**src/rtl/regfile_sb_pkg.sv**
```systemverilog
// -----------------------------------------------------------------------------
// regfile_sb_pkg
// Shared sizing constants and types for the register file / write scoreboard
// slice. Imported by the interface, the scoreboard and the top.
//   DW       : data width of every register and of the writeback bus
//   AW       : register address width (NREG = 2**AW registers, R0 reads zero)
//   CNT_W    : width of each per-register in-flight write counter
//   CNT_MAX  : saturation value of a counter (2**CNT_W - 1)
//   REG_ZERO : address of the hardwired-zero register
// -----------------------------------------------------------------------------
package regfile_sb_pkg;

  localparam int DW    = 32;
  localparam int AW    = 5;
  localparam int CNT_W = 2;
  localparam int NREG  = 1 << AW;

  typedef logic [DW-1:0]    data_t;
  typedef logic [AW-1:0]    addr_t;
  typedef logic [CNT_W-1:0] cnt_t;
  typedef logic [NREG-1:0]  pending_t;

  localparam cnt_t  CNT_MAX  = '1;
  localparam addr_t REG_ZERO = '0;

endpackage : regfile_sb_pkg

```
**src/rtl/regfile_sb_if.sv**
```systemverilog
// -----------------------------------------------------------------------------
// regfile_sb_if
// Bundles the writeback write port, the two decode read ports and the issue /
// scoreboard handshake of regfile_sb.
//   master : the pipeline side (writeback stage + decode); drives RW/DA/BUS_D,
//            the read addresses and the issue request, observes read data,
//            STALL, PENDING and SB_ERR.
//   slave  : the register file itself (regfile_sb).
// -----------------------------------------------------------------------------
interface regfile_sb_if;
  import regfile_sb_pkg::*;

  // Writeback write port
  logic     RW;
  addr_t    DA;
  data_t    BUS_D;

  // Decode read ports
  addr_t    AA;
  addr_t    BA;
  logic     USE_A;
  logic     USE_B;
  data_t    A_DATA;
  data_t    B_DATA;

  // Issue / scoreboard
  logic     ISSUE;
  logic     ISSUE_RW;
  addr_t    ISSUE_DA;
  logic     STALL;
  pending_t PENDING;
  logic     SB_ERR;

  modport master (
    output RW, DA, BUS_D,
    output AA, BA, USE_A, USE_B,
    output ISSUE, ISSUE_RW, ISSUE_DA,
    input  A_DATA, B_DATA, STALL, PENDING, SB_ERR
  );

  modport slave (
    input  RW, DA, BUS_D,
    input  AA, BA, USE_A, USE_B,
    input  ISSUE, ISSUE_RW, ISSUE_DA,
    output A_DATA, B_DATA, STALL, PENDING, SB_ERR
  );

endinterface : regfile_sb_if

```
**src/rtl/regfile_sb_scoreboard.sv**
```systemverilog
// -----------------------------------------------------------------------------
// reg_scoreboard
// Per-register in-flight write counters. Decode issuing an instruction that
// writes Rn bumps counter n; the matching writeback decrements it. A read of a
// register with outstanding writes is a hazard and stalls issue, unless the
// only outstanding write is landing this very cycle (the read bypass covers
// it). A destination whose counter is saturated also stalls issue.
//   clk, rst  : clock, asynchronous active-high reset
//   wb, da    : accepted writeback this cycle and its destination
//   aa, ba    : read port addresses; use_a/use_b qualify them
//   issue     : decode issue request; issue_rw/issue_da describe its write
//   stall     : issue refused this cycle (combinational)
//   pending   : bit n set while counter n is non-zero (bit 0 always 0)
//   sb_err    : sticky, writeback arrived for a register with no pending write
// -----------------------------------------------------------------------------
module reg_scoreboard
  import regfile_sb_pkg::*;
(
  input  logic     clk,
  input  logic     rst,
  input  logic     wb,
  input  addr_t    da,
  input  addr_t    aa,
  input  addr_t    ba,
  input  logic     use_a,
  input  logic     use_b,
  input  logic     issue,
  input  logic     issue_rw,
  input  addr_t    issue_da,
  output logic     stall,
  output pending_t pending,
  output logic     sb_err
);

  cnt_t     cnt [NREG];
  logic     haz_a;
  logic     haz_b;
  logic     full;
  logic     acc;
  pending_t inc_v;
  pending_t dec_v;

  // A hazard is waived only when the single outstanding write is the one
  // arriving now: the bypass mux in the top then delivers the fresh value.
  function automatic logic read_hazard(input logic use_p, input addr_t a,
                                       input cnt_t c, input logic wb_i,
                                       input addr_t da_i);
    return use_p && (a != REG_ZERO) && (c != '0) &&
           !((c == cnt_t'(1)) && wb_i && (da_i == a));
  endfunction

  assign haz_a = read_hazard(use_a, aa, cnt[aa], wb, da);
  assign haz_b = read_hazard(use_b, ba, cnt[ba], wb, da);

  // A saturated counter may still accept a new issue when a writeback to the
  // same register frees a slot in the same cycle (inc and dec cancel).
  assign full = issue_rw && (issue_da != REG_ZERO) &&
                (cnt[issue_da] == CNT_MAX) && !(wb && (da == issue_da));

  assign stall = issue && (haz_a || haz_b || full);
  assign acc   = issue && !stall && issue_rw && (issue_da != REG_ZERO);

  // NOTE: every always_comb output gets a default before any conditional
  // update so that no path leaves it unassigned and infers a latch.
  always_comb begin
    inc_v   = '0;
    dec_v   = '0;
    pending = '0;
    for (int n = 1; n < NREG; n++) begin
      inc_v[n]   = acc && (issue_da == addr_t'(n));
      dec_v[n]   = wb  && (da == addr_t'(n));
      pending[n] = (cnt[n] != '0);
    end
  end

  // NOTE: the counter array is small and must read as empty straight after
  // reset, so it is reset element by element rather than left as memory.
  // NOTE: sequential state uses non-blocking assignments only, so every
  // register samples pre-edge values regardless of statement order.
  always_ff @(posedge clk or posedge rst) begin
    if (rst) begin
      for (int n = 0; n < NREG; n++) begin
        cnt[n] <= '0;
      end
      sb_err <= 1'b0;
    end else begin
      for (int n = 1; n < NREG; n++) begin
        // A writeback with nothing outstanding is a pipeline bookkeeping bug;
        // flag it and hold the counter at zero rather than wrapping.
        if (dec_v[n] && (cnt[n] == '0)) begin
          sb_err <= 1'b1;
        end
        unique case ({inc_v[n], dec_v[n]})
          2'b10:   cnt[n] <= cnt[n] + cnt_t'(1);
          2'b01:   if (cnt[n] != '0) cnt[n] <= cnt[n] - cnt_t'(1);
          default: cnt[n] <= cnt[n];
        endcase
      end
    end
  end

endmodule : reg_scoreboard

```
**src/rtl/regfile_sb.sv**
```systemverilog
// -----------------------------------------------------------------------------
// regfile_sb
// Register file with write scoreboard at the receiving end of writeback.
// One write port (RW/DA/BUS_D) and two combinational read ports with
// same-cycle writeback bypass; R0 is hardwired to zero. The scoreboard
// sub-module tracks in-flight writes per register and stalls decode on
// read-after-write hazards or counter saturation.
//   CLOCK : single clock, all state updates on the rising edge
//   RESET : asynchronous active-high, clears registers, counters and SB_ERR
//   bus   : regfile_sb_if.slave - write port, read ports, issue handshake,
//           A_DATA/B_DATA, STALL, PENDING, SB_ERR
// -----------------------------------------------------------------------------
module regfile_sb
  import regfile_sb_pkg::*;
(
  input  logic         CLOCK,
  input  logic         RESET,
  regfile_sb_if.slave  bus
);

  data_t regs [NREG];
  logic  wb;
  data_t a_data;
  data_t b_data;

  // Writes to R0 are dropped here and never reach the scoreboard either.
  assign wb = bus.RW && (bus.DA != REG_ZERO);

  always_ff @(posedge CLOCK or posedge RESET) begin
    if (RESET) begin
      for (int n = 0; n < NREG; n++) begin
        regs[n] <= '0;
      end
    end else if (wb) begin
      regs[bus.DA] <= bus.BUS_D;
    end
  end

  // Read ports: R0 forces zero, otherwise a writeback landing this cycle to
  // the same address wins over the stored value.
  always_comb begin
    a_data = '0;
    if (bus.AA != REG_ZERO) begin
      a_data = (wb && (bus.DA == bus.AA)) ? bus.BUS_D : regs[bus.AA];
    end
  end

  always_comb begin
    b_data = '0;
    if (bus.BA != REG_ZERO) begin
      b_data = (wb && (bus.DA == bus.BA)) ? bus.BUS_D : regs[bus.BA];
    end
  end

  assign bus.A_DATA = a_data;
  assign bus.B_DATA = b_data;

  reg_scoreboard u_scoreboard (
    .clk      (CLOCK),
    .rst      (RESET),
    .wb       (wb),
    .da       (bus.DA),
    .aa       (bus.AA),
    .ba       (bus.BA),
    .use_a    (bus.USE_A),
    .use_b    (bus.USE_B),
    .issue    (bus.ISSUE),
    .issue_rw (bus.ISSUE_RW),
    .issue_da (bus.ISSUE_DA),
    .stall    (bus.STALL),
    .pending  (bus.PENDING),
    .sb_err   (bus.SB_ERR)
  );

endmodule : regfile_sb

```
**src/flat_wrapper.sv**
```systemverilog
// flat-port wrapper written by rule: the top's interface ports become plain ports
module regfile_sb_flat import regfile_sb_pkg::*;
  (CLOCK, RESET, bus_RW, bus_DA, bus_BUS_D, bus_AA, bus_BA, bus_USE_A, bus_USE_B, bus_ISSUE, bus_ISSUE_RW, bus_ISSUE_DA, bus_A_DATA, bus_B_DATA, bus_STALL, bus_PENDING, bus_SB_ERR);
  regfile_sb_if bus_i ();
  input  logic CLOCK;
  input  logic RESET;
  input wire logic [$bits(bus_i.RW)-1:0] bus_RW;
  input wire logic [$bits(bus_i.DA)-1:0] bus_DA;
  input wire logic [$bits(bus_i.BUS_D)-1:0] bus_BUS_D;
  input wire logic [$bits(bus_i.AA)-1:0] bus_AA;
  input wire logic [$bits(bus_i.BA)-1:0] bus_BA;
  input wire logic [$bits(bus_i.USE_A)-1:0] bus_USE_A;
  input wire logic [$bits(bus_i.USE_B)-1:0] bus_USE_B;
  input wire logic [$bits(bus_i.ISSUE)-1:0] bus_ISSUE;
  input wire logic [$bits(bus_i.ISSUE_RW)-1:0] bus_ISSUE_RW;
  input wire logic [$bits(bus_i.ISSUE_DA)-1:0] bus_ISSUE_DA;
  output wire logic [$bits(bus_i.A_DATA)-1:0] bus_A_DATA;
  output wire logic [$bits(bus_i.B_DATA)-1:0] bus_B_DATA;
  output wire logic [$bits(bus_i.STALL)-1:0] bus_STALL;
  output wire logic [$bits(bus_i.PENDING)-1:0] bus_PENDING;
  output wire logic [$bits(bus_i.SB_ERR)-1:0] bus_SB_ERR;
  assign bus_i.RW = bus_RW;
  assign bus_i.DA = bus_DA;
  assign bus_i.BUS_D = bus_BUS_D;
  assign bus_i.AA = bus_AA;
  assign bus_i.BA = bus_BA;
  assign bus_i.USE_A = bus_USE_A;
  assign bus_i.USE_B = bus_USE_B;
  assign bus_i.ISSUE = bus_ISSUE;
  assign bus_i.ISSUE_RW = bus_ISSUE_RW;
  assign bus_i.ISSUE_DA = bus_ISSUE_DA;
  assign bus_A_DATA = bus_i.A_DATA;
  assign bus_B_DATA = bus_i.B_DATA;
  assign bus_STALL = bus_i.STALL;
  assign bus_PENDING = bus_i.PENDING;
  assign bus_SB_ERR = bus_i.SB_ERR;
  regfile_sb u_core (.CLOCK(CLOCK), .RESET(RESET), .bus(bus_i));
endmodule
```
**config.mk**
```make
export PLATFORM = ihp-sg13g2
export DESIGN_NAME = regfile_sb_flat
export DESIGN_NICKNAME = d
export VERILOG_FILES = /design/src/rtl/regfile_sb_pkg.sv /design/src/rtl/regfile_sb_if.sv /design/src/rtl/regfile_sb_scoreboard.sv /design/src/rtl/regfile_sb.sv /design/src/flat_wrapper.sv
export SDC_FILE = /design/constraint.sdc
export NUM_CORES = 2
export LEC_CHECK = 0
export BUFFER_PORTS_ARGS = -buffer_cell sg13g2_buf_2
export CAP_MARGIN = 20
export CORE_ASPECT_RATIO = 1.5
export CORE_MARGIN = 20
export CORE_UTILIZATION = 30
export CTS_CLUSTER_SIZE = 7
export DETAILED_ROUTE_END_ITERATION = 16
export HOLD_SLACK_MARGIN = 0.06
export PLACE_DENSITY_LB_ADDON = 0.15
export SYNTH_ARGS = -nofsm -noshare
export SYNTH_HDL_FRONTEND = slang
export SYNTH_SLANG_ARGS = --single-unit
```
**constraint.sdc**
```tcl
create_clock -name CLOCK -period 51.6 [get_ports CLOCK]
set_input_delay 10.32 -clock CLOCK [delete_from_list [all_inputs] [get_ports CLOCK]]
set_output_delay 10.32 -clock CLOCK [all_outputs]
set_load 0.1 [all_outputs]
```
**ihp-sg13g2_excerpts/config.mk**
```make
# Excerpt of ihp-sg13g2/config.mk
# The design's config.mk overrides what is set with ?=.
export DONT_USE_CELLS += \
sg13g2_lgcp_1 \
sg13g2_sighold \
sg13g2_slgcp_1 \
sg13g2_dfrbp_2
export IO_PLACER_V ?= Metal2
export IO_PLACER_H ?= Metal3
export MIN_ROUTING_LAYER    ?= Metal2
export MAX_ROUTING_LAYER    ?= Metal5
```
**ihp-sg13g2_excerpts/tech.lef**
```lef
# Excerpt of ihp-sg13g2/lef/sg13g2_tech.lef
LAYER Metal1
  TYPE ROUTING ;
  DIRECTION HORIZONTAL ;
  PITCH 0.42 ;
  WIDTH 0.16 ;
END Metal1
LAYER Metal2
  TYPE ROUTING ;
  DIRECTION VERTICAL ;
  PITCH 0.48 ;
  WIDTH 0.20 ;
END Metal2
LAYER Metal3
  TYPE ROUTING ;
  DIRECTION HORIZONTAL ;
  PITCH 0.42 ;
  WIDTH 0.20 ;
END Metal3
LAYER Metal4
  TYPE ROUTING ;
  DIRECTION VERTICAL ;
  PITCH 0.48 ;
  WIDTH 0.20 ;
END Metal4
LAYER Metal5
  TYPE ROUTING ;
  DIRECTION HORIZONTAL ;
  PITCH 0.42 ;
  WIDTH 0.20 ;
END Metal5
# Excerpt of ihp-sg13g2/lef/sg13g2_stdcell.lef
SITE CoreSite
  CLASS CORE ;
  SIZE 0.48 BY 3.78 ;
END CoreSite
```
**ihp-sg13g2_excerpts/setRC.tcl**
```tcl
# Excerpt of ihp-sg13g2/setRC.tcl
# Resistance in kohm and capacitance in pF, per um of wire. Final timing uses extracted values instead.
set_layer_rc -layer Metal2 -resistance 2.53519E-03 -capacitance 1.69121E-04
set_layer_rc -layer Metal3 -resistance 1.54329E-03 -capacitance 1.82832E-04
set_layer_rc -layer Metal4 -resistance 6.31424E-04 -capacitance 1.66454E-04
set_layer_rc -layer Metal5 -resistance 6.84051E-04 -capacitance 8.57431E-05
set_wire_rc -signal -resistance 2.07259E-03 -capacitance 1.73072E-04
set_wire_rc -clock -resistance 2.48603E-03 -capacitance 1.44812E-04
```
**ihp-sg13g2_excerpts/cells.lib**
```liberty
/* Parts of the Liberty data used for synthesis and timing (excerpt, values as in the source).
   Cells: for some kinds of gate, the type with the most total area after synthesis. Some cells of
   the worst setup path after synthesis are included. Delay tables are given for some arcs of that
   path, cut to the rows and columns near its slews and loads. The other tables are samples, cut to
   their first index points. Everything else is left out. */
/* ihp-sg13g2/lib/sg13g2_stdcell_typ_1p20V_25C.lib */
library (sg13g2_stdcell_typ_1p20V_25C) {
  delay_model : table_lookup;
  capacitive_load_unit (1,pf);
  leakage_power_unit : "1pW";
  time_unit : "1ns";
  voltage_unit : "1V";
  nom_temperature : 25;
  nom_voltage : 1.2;
  operating_conditions (sg13g2_stdcell_typ_1p20V_25C) {
    process : 1;
    temperature : 25;
    voltage : 1.2;
  }
  lu_table_template (TIMING_DELAY_7x7ds1) {
    variable_1 : input_net_transition;
    variable_2 : total_output_net_capacitance;
  }
  power_lut_template (passive_POWER_7x1ds1) {
    variable_1 : input_transition_time;
  }
  cell (sg13g2_buf_1) {
    area : 7.2576;
    cell_leakage_power : 110.317;
    pin (X) {
      direction : "output";
      function : "A";
      timing () {
        related_pin : "A";
        timing_sense : positive_unate;
        timing_type : combinational;
        cell_rise (TIMING_DELAY_7x7ds1) {
          index_1 ("0.174, 0.3294, 0.6408");
          index_2 ("0.039, 0.0648, 0.108");
          values ( \
            "0.214343, 0.286279, 0.406452", \
            "0.246186, 0.317797, 0.437829", \
            "0.292117, 0.363637, 0.483223" \
          );
        }
      }
    }
    pin (A) {
      direction : "input";
      capacitance : 0.00226339;
    }
  }
  cell (sg13g2_dfrbpq_1) {
    area : 48.9888;
    cell_leakage_power : 510.516;
    pin (Q) {
      direction : "output";
      function : "IQ";
    }
    pin (CLK) {
      direction : "input";
      capacitance : 0.00276968;
      internal_power () {
        rise_power (passive_POWER_7x1ds1) {
          index_1 ("0.0186, 0.0966, 0.174");
          values ( \
            "0.0110468, 0.0106605, 0.0106869" \
          );
        }
      }
    }
    pin (D) {
      direction : "input";
      capacitance : 0.00141962;
    }
    pin (RESET_B) {
      direction : "input";
      capacitance : 0.00508666;
    }
    ff (IQ,IQN) {
      clear : "RESET_B'";
      clocked_on : "CLK";
      next_state : "D";
    }
  }
  cell (sg13g2_mux2_1) {
    area : 18.144;
    cell_leakage_power : 246.339;
    pin (X) {
      direction : "output";
      function : "(!S*A0)+(S*A1)";
    }
    pin (A0) {
      direction : "input";
      capacitance : 0.00278055;
    }
    pin (A1) {
      direction : "input";
      capacitance : 0.00288461;
    }
    pin (S) {
      direction : "input";
      capacitance : 0.00505031;
    }
  }
  cell (sg13g2_mux4_1) {
    area : 38.1024;
    pin (X) {
      direction : "output";
      function : "(A0*(!S0*!S1))+(A1*(S0*!S1))+(A2*(!S0*S1))+(A3*(S0*S1))";
      timing () {
        related_pin : "A1";
        timing_sense : positive_unate;
        timing_type : combinational;
        cell_rise (TIMING_DELAY_7x7ds1) {
          index_1 ("0.0186, 0.0966");
          index_2 ("0.001, 0.0234");
          values ( \
            "0.133116, 0.212433", \
            "0.16857, 0.248164" \
          );
        }
      }
    }
    pin (A0) {
      direction : "input";
      capacitance : 0.0027824;
    }
    pin (A1) {
      direction : "input";
      capacitance : 0.00275974;
    }
    pin (A2) {
      direction : "input";
      capacitance : 0.00278105;
    }
    pin (A3) {
      direction : "input";
      capacitance : 0.00284281;
    }
    pin (S0) {
      direction : "input";
      capacitance : 0.00824878;
    }
    pin (S1) {
      direction : "input";
      capacitance : 0.00501805;
    }
  }
  cell (sg13g2_nand2_1) {
    area : 7.2576;
    cell_leakage_power : 81.2456;
    pin (Y) {
      direction : "output";
      function : "!(A*B)";
    }
    pin (A) {
      direction : "input";
      capacitance : 0.00288593;
    }
    pin (B) {
      direction : "input";
      capacitance : 0.00297812;
    }
  }
  cell (sg13g2_o21ai_1) {
    area : 9.072;
    cell_leakage_power : 126.64;
    pin (Y) {
      direction : "output";
      function : "!((A1+A2)*B1)";
      timing () {
        related_pin : "A2";
        timing_sense : negative_unate;
        timing_type : combinational;
        cell_rise (TIMING_DELAY_7x7ds1) {
          index_1 ("0.0186, 0.0966, 0.174");
          index_2 ("0.0648, 0.108, 0.18");
          values ( \
            "0.501108, 0.797254, 1.29094", \
            "0.537206, 0.834034, 1.32767", \
            "0.572486, 0.869307, 1.3633" \
          );
        }
        cell_fall (TIMING_DELAY_7x7ds1) {
          index_1 ("0.0186, 0.0966");
          index_2 ("0.001, 0.0234");
          values ( \
            "0.0393224, 0.133673", \
            "0.0625656, 0.168741" \
          );
        }
      }
    }
    pin (A1) {
      direction : "input";
      capacitance : 0.00337155;
    }
    pin (A2) {
      direction : "input";
      capacitance : 0.0033406;
    }
    pin (B1) {
      direction : "input";
      capacitance : 0.00320963;
    }
  }
}
```
Cells and area after synthesis, for the excerpt's cell types.
Instances and area: dfrbpq_1 (count 1055, area 51683.2 um^2); mux2_1 (count 1165, area 21137.8 um^2); mux4_1 (count 528, area 20118.1 um^2); buf_1 (count 444, area 3222.4 um^2); o21ai_1 (count 166, area 1506.0 um^2); nand2_1 (count 162, area 1175.7 um^2); types not in the excerpt (30) (count 1159, area 11953.0 um^2); total (count 4679, area 110796.0 um^2).

Cell delays on the worst setup path before layout. Ideal clock, no wire load.

Path kind: input port to output port. Input arrival: 10.3200 ns.

Arcs: buf_4 (pins A->X, transitions rise->rise, slew at the input 0.0000 ns, load capacitance 0.0359 pF, cell delay 0.0893 ns, arrival at the output 10.4093 ns); buf_8 (pins A->X, transitions rise->rise, slew at the input 0.0517 ns, load capacitance 0.0394 pF, cell delay 0.0870 ns, arrival at the output 10.4963 ns); buf_2 (pins A->X, transitions rise->rise, slew at the input 0.0343 ns, load capacitance 0.0908 pF, cell delay 0.1955 ns, arrival at the output 10.6918 ns); buf_1 (pins A->X, transitions rise->rise, slew at the input 0.1929 ns, load capacitance 0.0848 pF, cell delay 0.3458 ns, arrival at the output 11.0376 ns); mux4_1 (pins S0->X, transitions rise->rise, slew at the input 0.3518 ns, load capacitance 0.0028 pF, cell delay 0.2425 ns, arrival at the output 11.2801 ns); mux4_1 (pins A1->X, transitions rise->rise, slew at the input 0.0422 ns, load capacitance 0.0035 pF, cell delay 0.1528 ns, arrival at the output 11.4329 ns); o21ai_1 (pins A2->Y, transitions rise->fall, slew at the input 0.0463 ns, load capacitance 0.0032 pF, cell delay 0.0571 ns, arrival at the output 11.4899 ns); o21ai_1 (pins A2->Y, transitions fall->rise, slew at the input 0.0533 ns, load capacitance 0.1000 pF, cell delay 0.7587 ns, arrival at the output 12.2487 ns).

Arrival: 12.2487 ns. Required time: 41.2800 ns. Setup slack: 29.0313 ns.

==> impl_metrics.json <==
{
  "syn_area_um2": 111000,
  "cp-startpoint": "bus_AA[2]",
  "wirelength_um": 322000,
  "worstPathRequired_ns": 41.28,
  "clk_latency_ns": 0.40,
  "skew_ns": 0.00857,
  "drive_gt1_share_pct": 7.43,
  "final-max-slew-violation-count": 0,
  "worst_slack_ns": 26.78,
  "path_delay_family": "buffers and inverters",
  "drtAntennaViolNets": 0,
  "layout_commonest_cell": "mux2_1",
  "cts_setup_buffers": 0,
  "placed_area_um2": 113000,
  "most-common-layout-cells": "mux2_1, dfrbpq_1, buf_1, mux4_1, buf_16",
  "ys_warn_count": 1,
  "rsz0062_at_grt": "false",
  "cts_resized": 0,
  "drtIter0Drc": 2535,
  "grt.overflow.total": 0,
  "cap_violations": 0,
  "end_kind": "primary output",
  "hpwl_um": 244000,
  "area_growth_syn_to_layout_pct": 9.98,
  "min_path_type": "flop to flop",
  "peakVddDrop_uv": 369,
  "ys_seq_area_share_pct": 46.6,
  "outcome": "finished clean",
  "critPathLaunchType": "input port",
  "die_w_um": 536,
  "grt_start_max_net_pins": 9,
  "taps": 0,
  "h-tree-depth": 5,
  "fillCellCount": 22682,
  "cts_tree": "done",
  "critPathSlowestCell": "buf_1",
  "wl_per_cell_um": 61.3,
  "boundaryPins": 157,
  "whs_ns": 0.310,
  "firstDrtPassIters": 5,
  "instances_no_fill": 5251,
  "worst-path-max-fanout": 8,
  "setup_viol": 0,
  "cts_buffers": 192,
  "grt_usage_pct": 9.63,
  "seq_area_um2": 51700,
  "crit_buf_inv": 14,
  "slew_headroom_pct": 47.7,
  "design_area_um2": 122000,
  "power_mw": 2.66,
  "final_util_pct": 33.2,
  "num_vias": 42193,
  "vias_per_cell": 8.04,
  "die_h_um": 784,
  "antenna_found_initial": 4,
  "crit_top_cell": "buf_1",
  "gp_congestion": 0.496,
  "core_um2": 367000,
  "post-route-period-util_pct": 48.1,
  "clk_pin_slew_ns": 0.02,
  "postCtsHoldBufs": 0,
  "synth_cell_types": 36,
  "r2r-start": "u_core.u_scoreboard.cnt[0]$_DFFE_PP0P_",
  "critical_path_class": "input port to primary output",
  "initial_core_util_pct": 30.2,
  "grt_pass1_vias": 44593,
  "p_per_area_nw_per_um2": 21.9,
  "crit_arrival_ns": 14.50,
  "crit_path_max_incr_delay_ns": 0.30,
  "rows": 196,
  "hold_viol_final": 0,
  "crit_chain": "buf_2, buf_1, buf_1, buf_1, buf_1, buf_1, buf_1, buf_1, buf_1, buf_1, buf_1, buf_1, buf_1, mux2_1, a221oi_1, nor3_1, a21oi_1, nor2_1, a21oi_1, a21oi_1, buf_2",
  "power_leakage_nw": 16200,
  "placedCellCount": 5047,
  "multiInputGateArea_um2": 53100,
  "synth_area_per_cell_um2": 23.7,
  "worst_hold_startpoint": "u_core.regs[691]$_DFFE_PP0P_",
  "clock-sinks": 1055,
  "worst_slew_pin_slew_ns": 1.31,
  "io_buffers": 155,
  "layout.nets": 5300,
  "route.detailed.drc": 0,
  "synth_fp_nets": 4738,
  "clockRootBuffer": "buf_16",
  "drv_fanout": 0,
  "grt_pass1_wl_um": 441000,
  "fp.dieArea_um2": 421000,
  "fmax_mhz": 40.3,
  "syn-instance-count": 4679,
  "finalCriticalPeriod_ns": 24.82,
  "dp_slack_ns": 26.81,
  "tns_ns": 0,
  "synth.ff_latch_count": 1055,
  "clockBufferDepth": 4
}
-- kinds of logic after synthesis --
family	after synthesis	synth area share, %
XOR/XNOR	14	0.183
other	1	0.00655
AND/OR/NAND/NOR	774	6.40
flip-flops	1055	46.6
multiplexers	1693	37.2
AO/OA/AOI/OAI	439	4.13
buffers and inverters	703	5.40
-- state kept, by name, indices dropped and copies added, names as in the netlist --
register / cells
u_core.regs: 992
u_core.u_scoreboard.cnt: 62
u_core.u_scoreboard.sb_err: 1
-- tightest hold or removal path: cells and delay by family, from the launching register on --
family / cells / cell delay (ns)
AND/OR/NAND/NOR: 1 / 0.04
AO/OA/AOI/OAI: 1 / 0.04
flip-flops: 1 / 0.19
-- where the power goes --
part           switching (mW)  internal [mW]
Sequential             0.0928           1.31
Combinational           0.188          0.206
Clock                   0.284          0.567
-- metal layers --
metal | track usage (%) | routed length, µm
Metal2 | 23.2 | 168000
Metal3 | 15.7 | 146000
Metal4 | 0.314 | 8860
Metal5 | 0 | 0
-- layout make-up --
type	count	area share [%]
repair buffers	986	6.10
clock inverters	1	0.00596
diodes	2	0.00893
inverters	85	0.381
flip-flops and latches	1055	42.4
tie cells	1	0.00596
clock buffers	201	7.48
multi-input cells	2920	43.6
-- cell usage after synthesis (all sizes together) --
master | n | area [µm²]
and3 | 3 | 38.1
a221oi | 41 | 595
buf | 618 | 5520
xnor2 | 6 | 87.1
nand2 | 162 | 1180
or2 | 35 | 318
o21ai | 166 | 1510
and2 | 15 | 136
nand4 | 97 | 1060
or3 | 14 | 178
xor2 | 8 | 116
dfrbpq | 1055 | 51700
nand3 | 105 | 953
a22oi | 104 | 1130
a21o | 5 | 63.5
nor2b | 31 | 281
mux2 | 1165 | 21100
nand3b | 51 | 648
or4 | 9 | 131
nand2b | 64 | 581
mux4 | 528 | 20100
inv | 85 | 464
nor2 | 133 | 969
nor4 | 23 | 261
tielo | 1 | 7.26
and4 | 14 | 203
a21oi | 123 | 1280
nor3 | 18 | 163
-- final timing paths --
check | to | slack [ns] | cells past startpoint
max | bus_A_DATA[15] | 26.78 | 21
min | u_core.regs[691]$_DFFE_PP0P_ | 0.31 | 2
max reg2reg | u_core.u_scoreboard.cnt[16]$_DFFE_PP0P_ | 48.39 | 13
min reg2reg | u_core.regs[691]$_DFFE_PP0P_ | 0.31 | 2
max in group asynchronous | u_core.regs[707]$_DFFE_PP0P_ | 38.67 | 12
min in group asynchronous | u_core.regs[343]$_DFFE_PP0P_ | 10.35 | 2
Note: power is estimated with default switching activity, not from simulation.
